This design was run with a modified .lib file in place of the original IHP SG13G2 PDK's. Gate delays, capacitances and power were changed (see the excerpt below), so these are not the results of the original IHP SG13G2. The PDK's .lef, .gds and wire RC files are unchanged.

==> src/rtl/imem_load_ctrl.sv <==
// rtl/imem_load_ctrl.sv - streams source words into instruction-memory lines and writes them out.
// Optional XOR checksum of accepted words: define IMEM_LOAD_CHECKSUM_EN.
module imem_load_ctrl #(
  parameter int WORD_W = 48,
  parameter int WORDS  = 5,
  parameter int ADDR_W = 8
) (
  input  logic                     clock,
  input  logic                     reset_n,
  input  logic                     start,
  input  logic                     abort,
  input  logic [ADDR_W-1:0]        base_addr,
  input  logic [ADDR_W-1:0]        line_cnt_m1,
  input  logic                     in_valid,
  input  logic [WORD_W-1:0]        in_word,
  output logic                     in_ready,
  output logic                     iMem_WEPin,
  output logic [ADDR_W-1:0]        WEAddress,
  output logic [WORD_W*WORDS-1:0]  idataWrite,
  output logic                     core_hold,
  output logic                     busy,
  output logic                     done,
  output logic [WORD_W-1:0]        checksum
);

  localparam int IDX_W = (WORDS > 1) ? $clog2(WORDS) : 1;
  localparam logic [IDX_W-1:0] LAST_IDX = IDX_W'(WORDS - 1);

  typedef enum logic [1:0] {IDLE, FILL, WRITE, DONE} state_t;

  state_t                     state_q;
  logic [ADDR_W-1:0]          base_q;
  logic [ADDR_W-1:0]          last_line_q;
  logic [ADDR_W-1:0]          line_idx_q;
  logic [IDX_W-1:0]           word_idx_q;
  logic [WORD_W*WORDS-1:0]    fill_q;
  logic [WORD_W*WORDS-1:0]    data_q;
  logic [ADDR_W-1:0]          addr_q;
  logic [WORD_W*WORDS-1:0]    fill_d;
  logic                       start_acc;
  logic                       word_acc;

  assign start_acc = (state_q == IDLE) && start && !abort;
  assign word_acc  = (state_q == FILL) && in_valid && !abort;

  // Lines assemble in fill_q so the memory-facing data only changes when a write is issued.
  always_comb begin
    fill_d = fill_q;
    fill_d[word_idx_q*WORD_W +: WORD_W] = in_word;
  end

  always_ff @(posedge clock or negedge reset_n) begin
    if (!reset_n) begin
      state_q     <= IDLE;
      base_q      <= '0;
      last_line_q <= '0;
      line_idx_q  <= '0;
      word_idx_q  <= '0;
      fill_q      <= '0;
      data_q      <= '0;
      addr_q      <= '0;
    end else begin
      case (state_q)
        IDLE: begin
          if (start_acc) begin
            state_q     <= FILL;
            base_q      <= base_addr;
            last_line_q <= line_cnt_m1;
            line_idx_q  <= '0;
            word_idx_q  <= '0;
          end
        end
        FILL: begin
          if (abort) begin
            state_q <= IDLE;
          end else if (word_acc) begin
            fill_q <= fill_d;
            if (word_idx_q == LAST_IDX) begin
              word_idx_q <= '0;
              data_q     <= fill_d;
              addr_q     <= base_q + line_idx_q;
              state_q    <= WRITE;
            end else begin
              word_idx_q <= word_idx_q + 1'b1;
            end
          end
        end
        WRITE: begin
          if (abort) begin
            state_q <= IDLE;
          end else if (line_idx_q == last_line_q) begin
            state_q <= DONE;
          end else begin
            line_idx_q <= line_idx_q + 1'b1;
            state_q    <= FILL;
          end
        end
        DONE: state_q <= IDLE;
        default: state_q <= IDLE;
      endcase
    end
  end

  // Abort suppresses the write strobe and done pulse in the very cycle it is raised.
  assign in_ready   = (state_q == FILL);
  assign iMem_WEPin = (state_q == WRITE) && !abort;
  assign done       = (state_q == DONE) && !abort;
  assign busy       = (state_q != IDLE);
  assign core_hold  = busy;
  assign WEAddress  = addr_q;
  assign idataWrite = data_q;

`ifdef IMEM_LOAD_CHECKSUM_EN
  logic [WORD_W-1:0] checksum_q;

  always_ff @(posedge clock or negedge reset_n) begin
    if (!reset_n) begin
      checksum_q <= '0;
    end else if (start_acc) begin
      checksum_q <= '0;
    end else if (word_acc) begin
      checksum_q <= checksum_q ^ in_word;
    end
  end

  assign checksum = checksum_q;
`else
  assign checksum = '0;
`endif

endmodule

==> config.mk <==
export PLATFORM = ihp-sg13g2
export DESIGN_NAME = imem_load_ctrl
export DESIGN_NICKNAME = d
export VERILOG_FILES = /design/src/rtl/imem_load_ctrl.sv
export SDC_FILE = /design/constraint.sdc
export NUM_CORES = 1
export LEC_CHECK = 0
export ABC_AREA = 0
export BUFFER_PORTS_ARGS = -buffer_cell sg13g2_buf_2
export CORE_ASPECT_RATIO = 1.25
export CORE_MARGIN = 20
export CORE_UTILIZATION = 50
export DETAILED_ROUTE_END_ITERATION = 7
export LIB_FILES = /design/modified/sg13g2_stdcell_typ_1p20V_25C.lib
export PLACE_DENSITY = 0.73
export SYNTH_ARGS = -nofsm -noshare
export SYNTH_HDL_FRONTEND = slang
export SYNTH_SLANG_ARGS = --single-unit
==> constraint.sdc <==
create_clock -name clock -period 2.5 [get_ports clock]
set_input_delay 0.375 -clock clock [delete_from_list [all_inputs] [get_ports clock]]
set_output_delay 0.375 -clock clock [all_outputs]
set_load 0.03 [all_outputs]
==> ihp-sg13g2_excerpts/config.mk <==
# From ihp-sg13g2/config.mk (excerpt)
# The design's config.mk overrides what is set with ?=.
export DONT_USE_CELLS += \
sg13g2_lgcp_1 \
sg13g2_sighold \
sg13g2_slgcp_1 \
sg13g2_dfrbp_2
export MIN_ROUTING_LAYER    ?= Metal2
export MAX_ROUTING_LAYER    ?= Metal5
==> ihp-sg13g2_excerpts/tech.lef <==
# From ihp-sg13g2/lef/sg13g2_tech.lef (excerpt)
LAYER Metal2
  TYPE ROUTING ;
  DIRECTION VERTICAL ;
  PITCH 0.48 ;
  WIDTH 0.20 ;
END Metal2
LAYER Metal3
  TYPE ROUTING ;
  DIRECTION HORIZONTAL ;
  PITCH 0.42 ;
  WIDTH 0.20 ;
END Metal3
LAYER Metal4
  TYPE ROUTING ;
  DIRECTION VERTICAL ;
  PITCH 0.48 ;
  WIDTH 0.20 ;
END Metal4
LAYER Metal5
  TYPE ROUTING ;
  DIRECTION HORIZONTAL ;
  PITCH 0.42 ;
  WIDTH 0.20 ;
END Metal5
# From ihp-sg13g2/lef/sg13g2_stdcell.lef (excerpt)
SITE CoreSite
  CLASS CORE ;
  SIZE 0.48 BY 3.78 ;
END CoreSite
==> ihp-sg13g2_excerpts/setRC.tcl <==
# From ihp-sg13g2/setRC.tcl (excerpt)
# kohm/um and pF/um, for estimates until the routed wires are extracted.
set_layer_rc -layer Metal2 -resistance 2.53519E-03 -capacitance 1.69121E-04
set_layer_rc -layer Metal3 -resistance 1.54329E-03 -capacitance 1.82832E-04
set_layer_rc -layer Metal4 -resistance 6.31424E-04 -capacitance 1.66454E-04
set_layer_rc -layer Metal5 -resistance 6.84051E-04 -capacitance 8.57431E-05
set_wire_rc -signal -resistance 2.07259E-03 -capacitance 1.73072E-04
set_wire_rc -clock -resistance 2.48603E-03 -capacitance 1.44812E-04
==> ihp-sg13g2_excerpts/modified/cells.lib <==
/* Modified .lib (not the original IHP SG13G2 values) */
/* Excerpt of the modified library that the flow read. Cells: for some kinds of gate, the type with
   the most instances after synthesis of the first run. Some cells of the worst setup path after
   layout of the first run are included. Delay tables are given for some arcs of that path, cut to
   the rows and columns near its slews and loads. Where several tables fit an arc's edges, the
   slowest sets its delay; tables that set no delay on this path are left out. Further tables are
   examples, with their first few index points only. Other cells, attributes and tables are omitted.
   */
/* /design/modified/sg13g2_stdcell_typ_1p20V_25C.lib (modified) */
library (sg13g2_stdcell_typ_1p20V_25C) {
  delay_model : table_lookup;
  capacitive_load_unit (1,pf);
  leakage_power_unit : "1pW";
  time_unit : "1ns";
  voltage_unit : "1V";
  input_threshold_pct_fall : 50;
  input_threshold_pct_rise : 50;
  nom_voltage : 1.2;
  output_threshold_pct_fall : 50;
  output_threshold_pct_rise : 50;
  slew_lower_threshold_pct_fall : 20;
  slew_lower_threshold_pct_rise : 20;
  slew_upper_threshold_pct_fall : 80;
  slew_upper_threshold_pct_rise : 80;
  power_lut_template (POWER_7x7ds1) {
    variable_1 : input_transition_time;
    variable_2 : total_output_net_capacitance;
  }
  lu_table_template (TIMING_DELAY_7x7ds1) {
    variable_1 : input_net_transition;
    variable_2 : total_output_net_capacitance;
  }
  power_lut_template (passive_POWER_7x1ds1) {
    variable_1 : input_transition_time;
  }
  cell (sg13g2_a21oi_1) {
    area : 9.072;
    cell_leakage_power : 115.622;
    pin (Y) {
      direction : "output";
      function : "!((A1*A2)+B1)";
      max_capacitance : 0.3;
      timing () {
        related_pin : "A1";
        timing_sense : negative_unate;
        timing_type : combinational;
        cell_rise (TIMING_DELAY_7x7ds1) {
          index_1 ("0.0186, 0.0966, 0.174");
          index_2 ("0.001, 0.0234, 0.039");
          values ( \
            "0.0440956, 0.167981, 0.252612", \
            "0.0682889, 0.198492, 0.283522", \
            "0.0815324, 0.224145, 0.310256" \
          );
        }
      }
    }
    pin (A1) {
      direction : "input";
      capacitance : 0.00235086;
    }
    pin (A2) {
      direction : "input";
      capacitance : 0.0023786;
    }
    pin (B1) {
      direction : "input";
      capacitance : 0.00224507;
    }
  }
  cell (sg13g2_and2_1) {
    area : 9.072;
    cell_leakage_power : 170.636;
    pin (X) {
      direction : "output";
      function : "(A*B)";
      max_capacitance : 0.3;
    }
    pin (A) {
      direction : "input";
      capacitance : 0.00213575;
    }
    pin (B) {
      direction : "input";
      capacitance : 0.00213034;
    }
  }
  cell (sg13g2_and3_1) {
    area : 12.7008;
    pin (X) {
      direction : "output";
      function : "(A*B*C)";
      max_capacitance : 0.3;
      timing () {
        related_pin : "C";
        timing_sense : positive_unate;
        timing_type : combinational;
        cell_rise (TIMING_DELAY_7x7ds1) {
          index_1 ("0.0186, 0.0966, 0.174");
          index_2 ("0.001, 0.0234");
          values ( \
            "0.149301, 0.25857", \
            "0.1914, 0.301616", \
            "0.22153, 0.33386" \
          );
        }
      }
    }
    pin (A) {
      direction : "input";
      capacitance : 0.00213;
    }
    pin (B) {
      direction : "input";
      capacitance : 0.0021121;
    }
    pin (C) {
      direction : "input";
      capacitance : 0.00211888;
    }
  }
  cell (sg13g2_buf_1) {
    area : 7.2576;
    cell_leakage_power : 223.944;
    pin (X) {
      direction : "output";
      function : "A";
      max_capacitance : 0.3;
      timing () {
        related_pin : "A";
        timing_sense : positive_unate;
        timing_type : combinational;
        cell_fall (TIMING_DELAY_7x7ds1) {
          index_1 ("0.0186, 0.0966, 0.174, 0.3294");
          index_2 ("0.001, 0.0234, 0.039, 0.0648, 0.108");
          values ( \
            "0.0505904, 0.103575, 0.137063, 0.192161, 0.2843", \
            "0.082062, 0.136451, 0.170002, 0.225144, 0.317294", \
            "0.101204, 0.156925, 0.190581, 0.24587, 0.337983", \
            "0.127416, 0.186805, 0.22037, 0.275721, 0.367864" \
          );
        }
      }
    }
    pin (A) {
      direction : "input";
      capacitance : 0.00181071;
    }
  }
  cell (sg13g2_dfrbpq_1) {
    area : 48.9888;
    cell_leakage_power : 775.984;
    pin (Q) {
      direction : "output";
      function : "IQ";
      max_capacitance : 0.3;
      timing () {
        related_pin : "CLK";
        timing_sense : non_unate;
        timing_type : rising_edge;
        cell_fall (TIMING_DELAY_7x7ds1) {
          index_1 ("0.0186, 0.0966");
          index_2 ("0.0234, 0.039");
          values ( \
            "0.188206, 0.219358", \
            "0.222168, 0.253443" \
          );
        }
      }
    }
    pin (CLK) {
      direction : "input";
      capacitance : 0.00193878;
      internal_power () {
        rise_power (passive_POWER_7x1ds1) {
          index_1 ("0.0186, 0.0966, 0.174");
          values ( \
            "0.012041, 0.0116199, 0.0116487" \
          );
        }
      }
    }
    pin (D) {
      direction : "input";
      capacitance : 0.000993734;
    }
    pin (RESET_B) {
      direction : "input";
      capacitance : 0.00356066;
    }
    ff (IQ,IQN) {
      clear : "RESET_B'";
      clocked_on : "CLK";
      next_state : "D";
    }
  }
  cell (sg13g2_inv_1) {
    area : 5.4432;
    cell_leakage_power : 95.1348;
    pin (Y) {
      direction : "output";
      function : "!(A)";
      max_capacitance : 0.3;
    }
    pin (A) {
      direction : "input";
      capacitance : 0.0026954;
    }
  }
  cell (sg13g2_inv_4) {
    area : 10.8864;
    pin (Y) {
      direction : "output";
      function : "!(A)";
      max_capacitance : 1.2;
      timing () {
        related_pin : "A";
        timing_sense : negative_unate;
        timing_type : combinational;
        cell_rise (TIMING_DELAY_7x7ds1) {
          index_1 ("0.0186, 0.0966");
          index_2 ("0.001, 0.0936");
          values ( \
            "0.025065, 0.126614", \
            "0.046599, 0.190236" \
          );
        }
      }
    }
    pin (A) {
      direction : "input";
      capacitance : 0.0105478;
    }
  }
  cell (sg13g2_mux2_1) {
    area : 18.144;
    cell_leakage_power : 293.143;
    pin (X) {
      direction : "output";
      function : "(!S*A0)+(S*A1)";
      max_capacitance : 0.3;
      timing () {
        related_pin : "S";
        timing_sense : negative_unate;
        timing_type : combinational;
        when : "(A0 * !A1)";
        cell_rise (TIMING_DELAY_7x7ds1) {
          index_1 ("0.0966, 0.174");
          index_2 ("0.001, 0.0234");
          values ( \
            "0.136954, 0.200752", \
            "0.156007, 0.219782" \
          );
        }
      }
      internal_power () {
        related_pin : "S";
        rise_power (POWER_7x7ds1) {
          index_1 ("0.0186, 0.0966, 0.174");
          index_2 ("0.001, 0.0234, 0.039");
          values ( \
            "0.00880447, 0.00917365, 0.00920032", \
            "0.00871587, 0.00906633, 0.00912298", \
            "0.0086856, 0.00896739, 0.00902714" \
          );
        }
      }
    }
    pin (A0) {
      direction : "input";
      capacitance : 0.00189077;
    }
    pin (A1) {
      direction : "input";
      capacitance : 0.00196153;
    }
    pin (S) {
      direction : "input";
      capacitance : 0.00343421;
    }
  }
  cell (sg13g2_nand2_1) {
    area : 7.2576;
    cell_leakage_power : 164.116;
    pin (Y) {
      direction : "output";
      function : "!(A*B)";
      max_capacitance : 0.3;
    }
    pin (A) {
      direction : "input";
      capacitance : 0.00305909;
    }
    pin (B) {
      direction : "input";
      capacitance : 0.00315681;
    }
  }
  cell (sg13g2_nand2_2) {
    area : 10.8864;
    pin (Y) {
      direction : "output";
      function : "!(A*B)";
      max_capacitance : 0.6;
      timing () {
        related_pin : "A";
        timing_sense : negative_unate;
        timing_type : combinational;
        cell_fall (TIMING_DELAY_7x7ds1) {
          index_1 ("0.0186, 0.0966, 0.174");
          index_2 ("0.001, 0.0468");
          values ( \
            "0.0302573, 0.140051", \
            "0.053044, 0.185175", \
            "0.0659007, 0.224369" \
          );
        }
      }
    }
    pin (A) {
      direction : "input";
      capacitance : 0.00592712;
    }
    pin (B) {
      direction : "input";
      capacitance : 0.00605592;
    }
  }
  cell (sg13g2_nor2_1) {
    area : 7.2576;
    cell_leakage_power : 153.408;
    pin (Y) {
      direction : "output";
      function : "!(A+B)";
      max_capacitance : 0.3;
      timing () {
        related_pin : "A";
        timing_sense : negative_unate;
        timing_type : combinational;
        cell_rise (TIMING_DELAY_7x7ds1) {
          index_1 ("0.0186, 0.0966, 0.174");
          index_2 ("0.001, 0.0234, 0.039");
          values ( \
            "0.0398505, 0.164271, 0.249561", \
            "0.0623301, 0.193838, 0.279415", \
            "0.0745446, 0.219636, 0.306305" \
          );
        }
      }
    }
    pin (A) {
      direction : "input";
      capacitance : 0.00237173;
    }
    pin (B) {
      direction : "input";
      capacitance : 0.00227687;
    }
  }
  cell (sg13g2_o21ai_1) {
    area : 9.072;
    cell_leakage_power : 212.755;
    pin (Y) {
      direction : "output";
      function : "!((A1+A2)*B1)";
      max_capacitance : 0.3;
      timing () {
        related_pin : "A1";
        timing_sense : negative_unate;
        timing_type : combinational;
        cell_rise (TIMING_DELAY_7x7ds1) {
          index_1 ("0.0186, 0.0966, 0.174");
          index_2 ("0.001, 0.0234, 0.039");
          values ( \
            "0.0561469, 0.187847, 0.278027", \
            "0.0800926, 0.215067, 0.305484", \
            "0.0956626, 0.238363, 0.329111" \
          );
        }
      }
      internal_power () {
        related_pin : "B1";
        rise_power (POWER_7x7ds1) {
          index_1 ("0.0186, 0.0966, 0.174");
          index_2 ("0.001, 0.0234, 0.039");
          values ( \
            "0.00201958, 0.00263202, 0.00262293", \
            "0.00183669, 0.00235055, 0.00239703", \
            "0.00201351, 0.00217805, 0.00234066" \
          );
        }
      }
    }
    pin (A1) {
      direction : "input";
      capacitance : 0.00249495;
    }
    pin (A2) {
      direction : "input";
      capacitance : 0.00247204;
    }
    pin (B1) {
      direction : "input";
      capacitance : 0.00237513;
    }
  }
  cell (sg13g2_or3_1) {
    area : 12.7008;
    cell_leakage_power : 124.361;
    pin (X) {
      direction : "output";
      function : "(A+B+C)";
      max_capacitance : 0.3;
      timing () {
        related_pin : "A";
        timing_sense : positive_unate;
        timing_type : combinational;
        cell_rise (TIMING_DELAY_7x7ds1) {
          index_1 ("0.0186, 0.0966");
          index_2 ("0.001, 0.0234");
          values ( \
            "0.101999, 0.208871", \
            "0.166598, 0.274094" \
          );
        }
      }
    }
    pin (A) {
      direction : "input";
      capacitance : 0.00225698;
    }
    pin (B) {
      direction : "input";
      capacitance : 0.00219904;
    }
    pin (C) {
      direction : "input";
      capacitance : 0.00209068;
    }
  }
  cell (sg13g2_tielo) {
    area : 7.2576;
    cell_leakage_power : 117.431;
    pin (L_LO) {
      direction : "output";
      function : "0";
    }
  }
  cell (sg13g2_xor2_1) {
    area : 14.5152;
    cell_leakage_power : 219.932;
    pin (X) {
      direction : "output";
      function : "(A^B)";
      max_capacitance : 0.3;
      timing () {
        related_pin : "A";
        timing_sense : non_unate;
        timing_type : combinational;
        cell_rise (TIMING_DELAY_7x7ds1) {
          index_1 ("0.0186, 0.0966, 0.174");
          index_2 ("0.001, 0.0234");
          values ( \
            "0.0540281, 0.175414", \
            "0.0803524, 0.205866", \
            "0.096462, 0.2315" \
          );
        }
      }
    }
    pin (A) {
      direction : "input";
      capacitance : 0.0052282;
    }
    pin (B) {
      direction : "input";
      capacitance : 0.00467341;
    }
  }
}
(results with the modified .lib)
* Word level (Yosys, flattened, before mapping)
Index checks and enable logic that the tools add are counted.
** Word-level totals
- Flip-flop bits (word level) :: 517
- Input bits :: 69
- Output and inout port bits :: 301
- Logic and storage cells :: 62
** Cells by class
- Add/subtract/negate cells :: 4
- Multipliers :: 1
- Equality and inequality tests :: 12
- Shifts and indexed selects :: 2
- Multiplexer cells :: 17
- Bitwise logic cells :: 1
- Reduce and logical (&&, ||, !) cells :: 17
** Operator list (count)
- $bwmux W240 :: 1
- $shift A48 B34 Y240 const A :: 1
- $shiftx A48 B34 Y240 :: 1
- $neg A9 Y34 :: 1
- $mux W8 :: 3
- $pmux W8 S2 :: 1
- $mux W2 :: 6
- $mux W3 :: 4
- $reduce_and A4 Y1 :: 3
- $add A8 B1 Y8 const B :: 1
- $add A8 B8 Y8 :: 1
- $eq A8 B8 Y1 :: 1
- $ne A2 B2 Y1 const B :: 4
- $pmux W2 S4 :: 1
- $logic_and A1 B1 Y1 :: 6
- $ne A3 B2 Y1 const B :: 2
- $pmux W3 S2 :: 1
- $reduce_and A3 Y1 :: 2
- $reduce_bool A2 Y1 :: 3
- $mul A3 B2 Y5 const B :: 1
- $eq A2 B2 Y1 const B :: 2
- $add A3 B1 Y3 const B :: 1
- $eq A3 B3 Y1 const B :: 1
- $eq A2 B1 Y1 const B :: 1
- other kinds (5) :: 5

* Longest topological paths before layout
Gate-level depths: netlist of the first run.
- Depth after elaboration :: 6
- Depth in mapped cells :: 11
- Depth with buffers taken out :: 8

* Worst setup path before layout of the first run
OpenSTA, ideal clock, no wires.
- Kind :: in2reg
- Start :: input abort
- End :: register addr_q[7], in the netlist WEAddress[7]
- Library setup time :: 0.111 ns
- Arrival :: 1.189 ns
- Required time :: 2.389 ns
- Setup slack :: 1.200 ns
- Stages :: 8
- Path buffers :: 2
- Path through :: inv_1 -> and3_1 -> buf_4 -> nand2_2 -> buf_4 -> or3_1 -> a21o_1 -> nand4_1
** On the way
- Word-level cells in the longest chain between the ends :: 3
- Elaborated cells on any way between the ends :: 4
- Those cells by class :: bitwise: 1; reduce/logical: 3
** RTL lines
- from (decl) :: line 11 : input logic abort,
- $logic_not A1 Y1 :: line 44 : assign word_acc = (state_q == FILL) && in_valid && !abort;
- $logic_and A1 B1 Y1 :: line 44
- $reduce_and A4 Y1 (no source line) *
- to (signal assigned) :: line 81 : addr_q <= base_q + line_idx_q;
- to (decl) :: line 38 : logic [ADDR_W-1:0] addr_q;
Every way passes the cells marked *; elsewhere a longest branch is shown, timed or not.
A chain may end at the register's enable or synchronous reset.

* Worst setup path in the final report of the first run
- Start :: register state_q[1]
- End :: register data_q[7], in the netlist idataWrite[7]
** On the way
- Word-level cells in the longest chain between the ends :: 4
** RTL lines
- from (decl) :: line 31 : state_t state_q;
- from (signal assigned) :: line 54 : state_q <= IDLE;
- from (signal assigned) :: line 66 : state_q <= FILL;
- from (signal assigned) :: line 75 : state_q <= IDLE;
- $eq A2 B1 Y1 * :: line 44, 63
- $logic_and A1 B1 Y1 (2 in series) :: line 44
- $reduce_and A4 Y1 (no source line) *
- to (signal assigned) :: line 80 : data_q <= fill_d;
- to (decl) :: line 37 : logic [WORD_W*WORDS-1:0] data_q;
Marked as above.

* Use of the excerpt's cells after synthesis of the first run
** Cells by type
- dfrbpq_1 :: count 469, area of all instances 22975.7 um2
- mux2_1 :: count 330, area of all instances 5987.5 um2
- buf_1 :: count 130, area of all instances 943.5 um2
- o21ai_1 :: count 116, area of all instances 1052.4 um2
- a21oi_1 :: count 109, area of all instances 988.8 um2
- nand2_1 :: count 108, area of all instances 783.8 um2
- nor2_1 :: count 63, area of all instances 457.2 um2
- and2_1 :: count 33, area of all instances 299.4 um2
- inv_1 :: count 26, area of all instances 141.5 um2
- xor2_1 :: count 12, area of all instances 174.2 um2
- or3_1 :: count 4, area of all instances 50.8 um2
- nand2_2 :: count 3, area of all instances 32.7 um2
- and3_1 :: count 1, area of all instances 12.7 um2
- inv_4 :: count 1, area of all instances 10.9 um2
- tielo :: count 1, area of all instances 7.3 um2
- types not in the excerpt (21) :: count 201, area of all instances 2328.7 um2
- total :: count 1607, area of all instances 36247.1 um2

* Worst setup path after layout of the first run, arc by arc
With extracted wires. A load is pins plus wire; the timer also models wire resistance, so a delay can differ from the table's value at that load.
** Start of the path
- Kind :: reg2reg
- Launch clock arrival :: 0.2670 ns
** Arc by arc
- dfrbpq_1 :: timing arc CLK -> Q, edges rise -> fall, input wire delay 0.0000 ns, input slew 0.0213 ns, load 0.0330 pF, arc delay 0.2083 ns
- inv_8 :: timing arc A -> Y, edges fall -> rise, input wire delay 0.0003 ns, input slew 0.0958 ns, load 0.0179 pF, arc delay 0.0580 ns
- nand2_2 :: timing arc A -> Y, edges rise -> fall, input wire delay 0.0001 ns, input slew 0.0449 ns, load 0.0182 pF, arc delay 0.0818 ns
- inv_4 :: timing arc A -> Y, edges fall -> rise, input wire delay 0.0003 ns, input slew 0.0734 ns, load 0.0222 pF, arc delay 0.0702 ns
- and3_1 :: timing arc C -> X, edges rise -> rise, input wire delay 0.0001 ns, input slew 0.0570 ns, load 0.0217 pF, arc delay 0.2712 ns
- nand2_2 :: timing arc A -> Y, edges rise -> fall, input wire delay 0.0002 ns, input slew 0.1514 ns, load 0.0268 pF, arc delay 0.1467 ns
- buf_1 :: timing arc A -> X, edges fall -> fall, input wire delay 0.0002 ns, input slew 0.1206 ns, load 0.0563 pF, arc delay 0.2125 ns
- buf_1 :: timing arc A -> X, edges fall -> fall, input wire delay 0.0016 ns, input slew 0.1714 ns, load 0.0209 pF, arc delay 0.1498 ns
- buf_1 :: timing arc A -> X, edges fall -> fall, input wire delay 0.0004 ns, input slew 0.0722 ns, load 0.0330 pF, arc delay 0.1465 ns
- buf_1 :: timing arc A -> X, edges fall -> fall, input wire delay 0.0005 ns, input slew 0.1035 ns, load 0.0313 pF, arc delay 0.1550 ns
- mux2_1 :: timing arc S -> X, edges fall -> rise, input wire delay 0.0002 ns, input slew 0.0987 ns, load 0.0021 pF, arc delay 0.1405 ns
** End of the path
- Arrival :: 1.9113 ns
- Required time :: 2.6691 ns
- Setup slack :: 0.7578 ns

(results with the modified .lib)
==> results of run 1 <==
cells by family after synthesis:
group | after synthesis | synth area share (%)
flops | 469 | 63.4
xor+xnor | 22 | 0.881
buf+inv | 248 | 6.02
other cells | 1 | 0.0200
mux | 330 | 16.5
simple gates | 262 | 5.88
compound gates | 275 | 7.29
power breakdown:
part	internal [mW]	total (mW)	switching, mW
Sequential	14.5	15.2	0.755
Combinational	1.93	4.24	2.31
Clock	5.86	7.71	1.85
cell usage after synthesis (all sizes together), types with 7 or more instances:
| cell | number |
|---|---|
| nand3 | 20 |
| mux2 | 330 |
| a21oi | 109 |
| a21o | 18 |
| and2 | 34 |
| dfrbpq | 469 |
| xnor2 | 10 |
| buf | 218 |
| o21ai | 116 |
| inv | 30 |
| nor2 | 65 |
| a22oi | 25 |
| nand2 | 111 |
| xor2 | 12 |
| a221oi | 7 |
how the worst max path moves through the flow:
stage                                 end       start  depth (start not counted)  slack (ns)
after floorplan              WEAddress[7]       abort                          8        1.20
after global placement         fill_q[84]       abort                          8        0.66
after detailed placement  idataWrite[154]       abort                          9        0.57
after CTS                 idataWrite[154]  state_q[1]                         10        0.74
after global routing        idataWrite[7]  state_q[1]                         10        0.57
final                       idataWrite[7]  state_q[1]                         10        0.76
critical path, cell delays in order (launching register included):
cell      delay (ns)
dfrbpq_1        0.21
inv_8           0.06
nand2_2         0.08
inv_4           0.07
and3_1          0.27
nand2_2         0.15
buf_1           0.21
buf_1           0.15
buf_1           0.15
buf_1           0.15
mux2_1          0.14
per-layer routing:
metal   vias up  wire, microns
Metal2     6407          40500
Metal1     6680              -
Metal5        -             27
Metal3      282          35400
Metal4        2           2030
cell usage in the layout, fill, tap and decap left out, types with 2 or more instances in the layout:
| cell | n |
|---|---|
| nor3_1 | 4 |
| or2_1 | 2 |
| or3_1 | 4 |
| nand2_1 | 108 |
| nand4_1 | 6 |
| a21o_1 | 18 |
| xor2_1 | 12 |
| xnor2_1 | 10 |
| buf_2 | 330 |
| nor2b_1 | 4 |
| nor4_1 | 2 |
| dfrbpq_1 | 469 |
| inv_2 | 2 |
| tielo | 48 |
| nand2b_1 | 6 |
| buf_1 | 212 |
| o21ai_1 | 116 |
| a21oi_1 | 109 |
| a221oi_1 | 7 |
| buf_16 | 81 |
| nor2_1 | 63 |
| nor2_2 | 2 |
| nand2_2 | 3 |
| a22oi_1 | 25 |
| nand3_1 | 20 |
| inv_1 | 26 |
| and2_1 | 33 |
| mux2_1 | 330 |
layout make-up:
type	instances	area share [%]
Clock buffer	82	8.64
Multi-Input combinational cell	889	25.9
Timing Repair Buffer	542	10.6
Tie cell	48	0.814
Inverter	30	0.432
Sequential cell	469	53.7
sequential cells by signal, indices dropped and copies added, names as in the netlist:
name         count
word_idx_q       3
fill_q         192
idataWrite     240
line_idx_q       8
last_line_q      8
WEAddress        8
base_q           8
state_q          2
==> summary.txt, run 1 <==
Setup path
  – R2r startpoint: state_q[1]
  – CP max FO: 8
  – Critical Path End Type: flip-flop
  – Cells on worst reg2reg path: 10
  – Crit path arrival time: 1.91 ns
  – Worst path required time: 2.67 ns
  – Flop-to-flop setup slack: between 0.7 and 0.8 ns
  – WS Path Type: flip-flop to flip-flop
  – RR Endpoint: idataWrite[7]
  – Type of origin of the critical path: flip-flop

Synth
  – Top cells by area, synth: dfrbpq_1, mux2_1, o21ai_1
  – Distinct cell type count after synthesis: 36
  – #FFs+latches synth: ~470
  – Post-synth top area share: a little under two thirds
  – Cells after Synth: 1607
  – Syn avg cell area: 22.6 sq um
  – Post-synth top area cell: dfrbpq_1
  – Main synth FF type: dfrbpq_1
  – Synth warnings: 1
  – Sequential area share after synthesis: a little under two thirds
  – Post-Syn Area: 36200 sq um

Finish
  – Multi-input logic area: approximately 11000 sq um
  – Antenna fix cells: 0
  – Layout cell share with drive strength beyond 1: 20.6%
  – Design area: between 40000 and 50000 sq um
  – Layout area overhead: 18.1%
  – Final core utilization: 60.4%
  – Non-filler instance count after layout: 2060
  – Number of fillers in the final layout: 3314
  – FF/Latch Area: 23000 sq um
  – Final nets: 2125

Route
  – Vias: 13371
  – DR WL/cell: 37.8 microns
  – Via density: between 6 and 7
  – Final WL: 77900 microns
  – DRC violations left: 0
  – Antenna-violating nets left: 0
  – DRT Pass-1 Iters: 5
  – First-iteration detailed-routing DRC count: 653

Placement
  – Placed cells: 1978
  – Port Buffers: 321
  – Post-Place Setup Slack: 0.567 ns
  – GPL Wtd Cong: 0.590
  – HPWL Detailed: 61800 microns
  – Placed cell areas: 39100 sq um

Global route
  – Largest net degree at the start of global routing: 17
  – Grt ovf: 0
  – Metal2 usage: 25.8%
  – GRT busiest layer: Metal2
  – Total track usage: 10.5%
  – GRT Metal3 Usage: 16.8%
  – Vias in the first global route: 14053
  – Initial antenna violation count: 0
  – First-pass GRT wire length: ~110000 microns
  – Metal4 Usage GRT: less than 1%

Power
  – Worst VDD drop: 11.3 mV
  – Cell Pwr Density: 634 nW/um^2
  – Leakage: 4060 nW
  – Total power: 27.2 mW

Timing
  – Final Critical Period: 1.74 ns
  – Pin slew with the least headroom to its limit: 0.433 ns
  – RSZ-0062 raised after global routing: no
  – Setup WS post-layout: 0.758 ns
  – Setup violations, final: 0
  – Relative slew slack: slightly above 80%
  – TNS Setup: 0 ns
  – Final Hold Viols: 0
  – Max-fanout violation count: 1
  – Slew Limit Fails: 0
  – Worst hold margin: 0.230 ns
  – Final Cycle Share: a little over two thirds
  – Peak Freq: 574 MHz
  – Setup Skew: 0.0335 ns

Clocking
  – Post-CTS Hold Buffers: 0
  – Clk root buf: buf_16
  – CTS tree: done
  – Clock sink count: 469
  – Max clock buf depth: 3
  – CTS clk-pin slew, worst paths: 0.02 ns
  – H-tree depth: 4
  – Worst skew pair latency: 0.30 ns
  – CTS resizes: 0
  – Post-CTS Repair Setup Buffers: 0
  – TritonCTS buffer count: 76

Outcome
  – Failing checks: max-fanout violations
  – Status: complete, but fails checks

Floorplan
  – Starting density of the core: 51.1%
  – CORE AREA: 70900 sq um
  – Top-Level Pins: 370
  – Die Span Y: around 340 microns
  – Die X: approximately 280 microns
  – Number of tapcells: 0
  – Die ar.: around 96000 sq um
  – Std-Cell Rows: 78

Hold path
  – Hold Crit Start: abort
  – WHS Path Cells: 2
  – Hold Crit Endpoint: state_q[1]
  – Worst hold path class: input port to flip-flop

Run
  – Max_cap viols: 0
Power figures use the tool's default switching activity.
==> run 2: changes to the inputs <==
Clock period 2.5 ns to 1.7 ns, I/O delays scaled along.
(results with the modified .lib)
==> summary.txt, run 2 (synthesis gave the netlist of run 1 again) <==
Setup path
  – RR Endpoint: fill_q[169]
  – Flop-to-flop setup slack: 0.14 ns (-0.62 ns)
  – Critical Path End Type: flip-flop
  – Last element of the critical path: fill_q[169]
  – CP max FO: 8 (unchanged)
  – Type of origin of the critical path: flip-flop
  – Worst setup path start: state_q[1]
  – Crit path arrival time: 1.73 ns (-0.18 ns)
  – WS Path Type: flip-flop to flip-flop
  – R2r startpoint: state_q[1]
  – Worst path required time: 1.87 ns (-0.80 ns)
  – Cells on worst reg2reg path: 9 (-1)

Global route
  – First-pass GRT wire length: 115000 microns (+1.1%)
  – Largest net degree at the start of global routing: 17 (unchanged)
  – Total track usage: 10.6% (+0.13 points)
  – Initial antenna violation count: 0 (unchanged)
  – Vias in the first global route: 14111 (+0.41%)
  – Grt ovf: 0 (unchanged)

Floorplan
  – Number of tapcells: 0 (unchanged)
  – CORE AREA: 70900 sq um (unchanged)
  – Top-Level Pins: 370 (unchanged)
  – Starting density of the core: 51.1% (unchanged)
  – Die ar.: 95800 sq um (unchanged)
  – Std-Cell Rows: 78 (unchanged)
  – Die Span Y: 341 microns (unchanged)
  – Die X: 281 microns (unchanged)

Finish
  – Antenna fix cells: 0 (unchanged)
  – Layout cell share with drive strength beyond 1: 20.9% (+0.33 points)
  – Final nets: 2145 (+0.94%)
  – Layout area overhead: 18.6%
  – Design area: 43000 sq um (+0.39%)
  – FF/Latch Area: 23000 sq um (unchanged)
  – Commonest non-fill, non-tap cell in the layout: dfrbpq_1
  – Max reg flops: 240 (unchanged)
  – Number of fillers in the final layout: 3318 (+0.12%)
  – Multi-input logic area: 11100 sq um (unchanged)
  – Most frequent cells in the layout: dfrbpq_1, buf_2, mux2_1

Route
  – DRC violations left: 0 (unchanged)
  – Vias: 13398 (+0.20%)
  – First-iteration detailed-routing DRC count: 764 (+17%)
  – Via density: 6.44 (-0.76%)
  – Wl on Metal2: 40600 microns (+0.18%)
  – DR WL Metal4: 2240 microns (+10%)
  – DR WL/cell: 37.8 microns (-0.14%)
  – Metal3 routed WL: 35700 microns (+0.98%)
  – Antenna-violating nets left: 0 (unchanged)
  – DRT Pass-1 Iters: 4 (-1)
  – Final WL: 78600 microns (+0.83%)

Clocking
  – TritonCTS buffer count: 76 (unchanged)
  – CTS tree: done
  – Clock sink count: 469 (unchanged)
  – Clk root buf: buf_16
  – Max clock buf depth: 3 (unchanged)
  – Post-CTS Repair Setup Buffers: 0 (unchanged)
  – H-tree depth: 4 (unchanged)
  – Worst skew pair latency: 0.28 ns (-0.02 ns)
  – CTS resizes: 0 (unchanged)
  – Post-CTS Hold Buffers: 0 (unchanged)
  – CTS clk-pin slew, worst paths: 0.02 ns (about the same)

Power
  – Worst VDD drop: 11.5 mV (+1.5%)
  – Leakage: 4040 nW (-0.51%)
  – Cell Pwr Density: 929 nW/um^2 (+46%)

Timing
  – Relative slew slack: 83.9% (+1.2 points)
  – Peak Freq: 639 MHz (+11%)
  – RSZ-0062 raised after global routing: no
  – Slew Limit Fails: 0 (unchanged)
  – TNS Setup: 0 ns (unchanged)
  – Setup violations, final: 0 (unchanged)
  – Max-fanout violation count: 1 (unchanged)
  – Final Cycle Share: 92.0% (+22 points)
  – Final Hold Viols: 0 (unchanged)
  – Setup Skew: 0.00320 ns (-0.0303 ns)
  – Setup WS post-layout: 0.136 ns (-0.622 ns)
  – Final Critical Period: 1.56 ns (-0.178 ns)
  – Pin slew with the least headroom to its limit: 0.403 ns (-0.0300 ns)

Placement
  – Placed cell areas: 39300 sq um (+0.42%)
  – HPWL Detailed: 61800 microns (+0.12%)
  – Port Buffers: 321 (unchanged)
  – GPL Wtd Cong: 0.591 (+0.17%)
  – Post-Place Setup Slack: 0.0862 ns (-0.481 ns)

Outcome
  – Failing checks: max-fanout violations
  – Status: complete, but fails checks

Run
  – Max_cap viols: 0 (unchanged)

Hold path
  – Worst hold path class: input port to flip-flop
run 2: changes by cell type in the layout (fill, tap and decap cells not counted):
cell   previous run  this run
buf_2           330       341
buf_1           212       221
run 2: layout make-up:
class	count	area share [%]
Sequential cell	469	53.4
Multi-Input combinational cell	889	25.8
Timing Repair Buffer	562	10.9
Clock buffer	82	8.60
Tie cell	48	0.810
Inverter	30	0.431
run 2: stage by stage:
stage / utilization (%) / std cells / hold WS, ns / power (mW)
floorplan: - / 1654 / 0.234 / 25.9
global placement: 55.4 / 1998 / 0.241 / 28.6
detailed placement: 55.4 / 1998 / 0.244 / 28.7
CTS: 60.6 / 2080 / 0.0643 / 40.1
global route: 60.6 / 2080 / 0.0711 / 41.1
finish: 60.6 / 2080 / 0.0998 / 39.9
run 2: layer usage:
| metal | track usage (%) | vias up | part of all wire [%] |
|---|---|---|---|
| Metal1 | - | 6713 | - |
| Metal2 | 26.1 | 6419 | 52 |
| Metal3 | 17.1 | 260 | 45 |
| Metal4 | 0.283 | 6 | 2.8 |
| Metal5 | 0 | - | 0.056 |
run 2: worst min path at each step:
stage	depth (start not counted)	startpoint	to
2_1_floorplan	2	fill_q[176]	fill_q[176]
3_3_place_gp	2	fill_q[142]	idataWrite[142]
3_5_place_dp	2	idataWrite[141]	idataWrite[141]
4_1_cts	2	abort	state_q[0]
5_1_grt	2	abort	state_q[1]
6_report	2	abort	state_q[0]
run 2: worst max-delay path: stages, from the launching register on:
cell and delay, ns:
dfrbpq_1 0.21, inv_8 0.06, nand2_2 0.08, inv_4 0.07
and3_1 0.21, buf_1 0.12, nand2_1 0.15, buf_1 0.21
buf_1 0.19, mux2_1 0.16
run 2: report_power, final:
part	switching [mW]	internal, mW
registers	1.09	21.3
logic	3.41	2.84
clock network	2.71	8.62
==> run 3: changes to the inputs <==
Settings changed: MAX_ROUTING_LAYER set to Metal4.
(results with the modified .lib)
==> summary.txt, run 3 (synthesis gave the netlist of run 1 again) <==
Outcome
  – Status: complete, but fails checks
  – Failing checks: max-fanout violations

Route
  – Via density: 6.43 (-0.18%)
  – DRT Pass-1 Iters: 4 (unchanged)
  – Vias: 13374 (-0.18%)
  – First-iteration detailed-routing DRC count: 773 (+1.2%)
  – Antenna-violating nets left: 0 (unchanged)
  – Metal3 routed WL: 35800 microns (+0.22%)
  – Uppermost layer routed: Metal4
  – Final WL: 78500 microns (about the same)
  – DR WL/cell: 37.8 microns (about the same)
  – DR WL Metal4: 2490 microns (+11%)
  – Wl on Metal2: 40300 microns (-0.83%)
  – DRC violations left: 0 (unchanged)

Clocking
  – H-tree depth: 4 (unchanged)
  – Post-CTS Hold Buffers: 0 (unchanged)
  – Post-CTS Repair Setup Buffers: 0 (unchanged)
  – CTS tree: done
  – CTS resizes: 0 (unchanged)
  – CTS clk-pin slew, worst paths: 0.02 ns (about the same)
  – Clk root buf: buf_16
  – TritonCTS buffer count: 76 (unchanged)
  – Worst skew pair latency: 0.28 ns (about the same)
  – Clock sink count: 469 (unchanged)
  – Max clock buf depth: 3 (unchanged)

Timing
  – Peak Freq: 637 MHz (-0.44%)
  – Max-fanout violation count: 1 (unchanged)
  – Setup violations, final: 0 (unchanged)
  – Worst hold margin: 0.0992 ns (-0.000603 ns)
  – Final Critical Period: 1.57 ns (+0.00689 ns)
  – Relative slew slack: 84.0% (+0.088 points)
  – RSZ-0062 raised after global routing: no
  – Pin slew with the least headroom to its limit: 0.401 ns (-0.00221 ns)
  – Final Cycle Share: 92.4% (+0.41 points)
  – TNS Setup: 0 ns (unchanged)
  – Slew Limit Fails: 0 (unchanged)
  – Final Hold Viols: 0 (unchanged)
  – Setup Skew: 0.00406 ns (+0.000856 ns)

Setup path
  – Type of origin of the critical path: flip-flop
  – WS Path Type: flip-flop to flip-flop
  – Critical Path End Type: flip-flop
  – Cells on worst reg2reg path: 9 (unchanged)
  – CP max FO: 8 (unchanged)
  – Worst path required time: 1.86 ns (about the same)
  – Worst-path cell chain: inv_8, nand2_2, inv_4, and3_1, buf_1, nand2_1, buf_1, buf_1, mux2_1
  – Crit-path slowest cell: and3_1
  – Most frequent CP cell: buf_1
  – RR Endpoint: fill_q[169]
  – Flop-to-flop setup slack: 0.13 ns (about the same)
  – R2r startpoint: state_q[1]
  – Critical Path Max Stage Delay: 0.22 ns (about the same)
  – Crit path arrival time: 1.74 ns (about the same)

Floorplan
  – Die X: 281 microns (unchanged)
  – Die ar.: 95800 sq um (unchanged)
  – Number of tapcells: 0 (unchanged)
  – Std-Cell Rows: 78 (unchanged)
  – Top-Level Pins: 370 (unchanged)
  – CORE AREA: 70900 sq um (unchanged)
  – Die Span Y: 341 microns (unchanged)
  – Starting density of the core: 51.1% (unchanged)

Placement
  – GPL Wtd Cong: 0.740 (+25%)
  – HPWL Detailed: 61800 microns (unchanged)
  – Port Buffers: 321 (unchanged)

Global route
  – Total track usage: 14.7% (+4.1 points)
  – Initial antenna violation count: 0 (unchanged)
  – Largest net degree at the start of global routing: 17 (unchanged)
  – First-pass GRT wire length: 115000 microns (+0.21%)
  – Grt ovf: 0 (unchanged)
  – Vias in the first global route: 14190 (+0.56%)

Finish
  – Most frequent cells in the layout: dfrbpq_1, buf_2, mux2_1
  – Final nets: 2145 (unchanged)
  – Layout cell share with drive strength beyond 1: 20.9% (unchanged)
  – Antenna fix cells: 0 (unchanged)
  – Commonest non-fill, non-tap cell in the layout: dfrbpq_1
  – Max reg flops: 240 (unchanged)
  – Layout area overhead: 18.6% (unchanged)
  – Final core utilization: 60.6% (unchanged)

Hold path
  – Worst hold path class: input port to flip-flop
  – Hold Crit Start: abort
  – Hold Crit Endpoint: state_q[0]
  – WHS Path Cells: 2 (unchanged)

Power
  – Cell Pwr Density: 929 nW/um^2 (about the same)
  – Leakage: 4040 nW (unchanged)
  – Worst VDD drop: 11.4 mV (-0.68%)

Run
  – Max_cap viols: 0 (unchanged)
-- run 3: cell counts in the layout (fill, tap and decap cells not counted) --
No cell type changed its count.
-- run 3: layout make-up --
cell class,count,area [sq um]
multi-input cells,889,11100
tie cells,48,348
clock buffers,82,3700
repair buffers,562,4700
flip-flops and latches,469,23000
fillers,3318,27900
inverters,30,185
-- run 3: report_power, final --
group / switching [mW] / total (mW) / internal (mW)
registers: 1.09 / 22.4 / 21.3
logic: 3.41 / 6.25 / 2.84
clock network: 2.71 / 11.3 / 8.62
total: 7.20 / 39.9 / 32.7
-- run 3: worst max-delay path, delay by kind of cell (launching register included) --
kind	cells	cell delay [ns]
flip-flops	1	0.21
buffers and inverters	5	0.64
AND/OR/NAND/NOR	3	0.45
multiplexers	1	0.16
-- run 3: per-layer routing --
metal	vias up	global-route usage, %
Metal4	0	0.283
Metal1	6716	-
Metal3	286	17.1
Metal5	-	-
Metal2	6372	26.1
-- run 3: how the worst max path moves through the flow --
stage,from,to,slack [ns],cells after the start
2_1_floorplan,state_q[1],WEAddress[7],0.42,10
3_3_place_gp,abort,fill_q[169],0.12,8
3_5_place_dp,abort,fill_q[169],0.09,8
4_1_cts,state_q[1],fill_q[169],0.11,9
5_1_grt,state_q[1],fill_q[169],0.01,9
6_report,state_q[1],fill_q[169],0.13,9
-- run 3: per-stage QoR --
stage	setup slack (ns)	total power, mW	cell area, sq um	std cells
floorplan	0.424	25.9	36600	1654
CTS	0.111	40.1	43000	2080
global placement	0.116	28.6	39300	1998
finish	0.129	39.9	43000	2080
global route	0.0147	41.1	43000	2080
detailed placement	0.0862	28.7	39300	1998
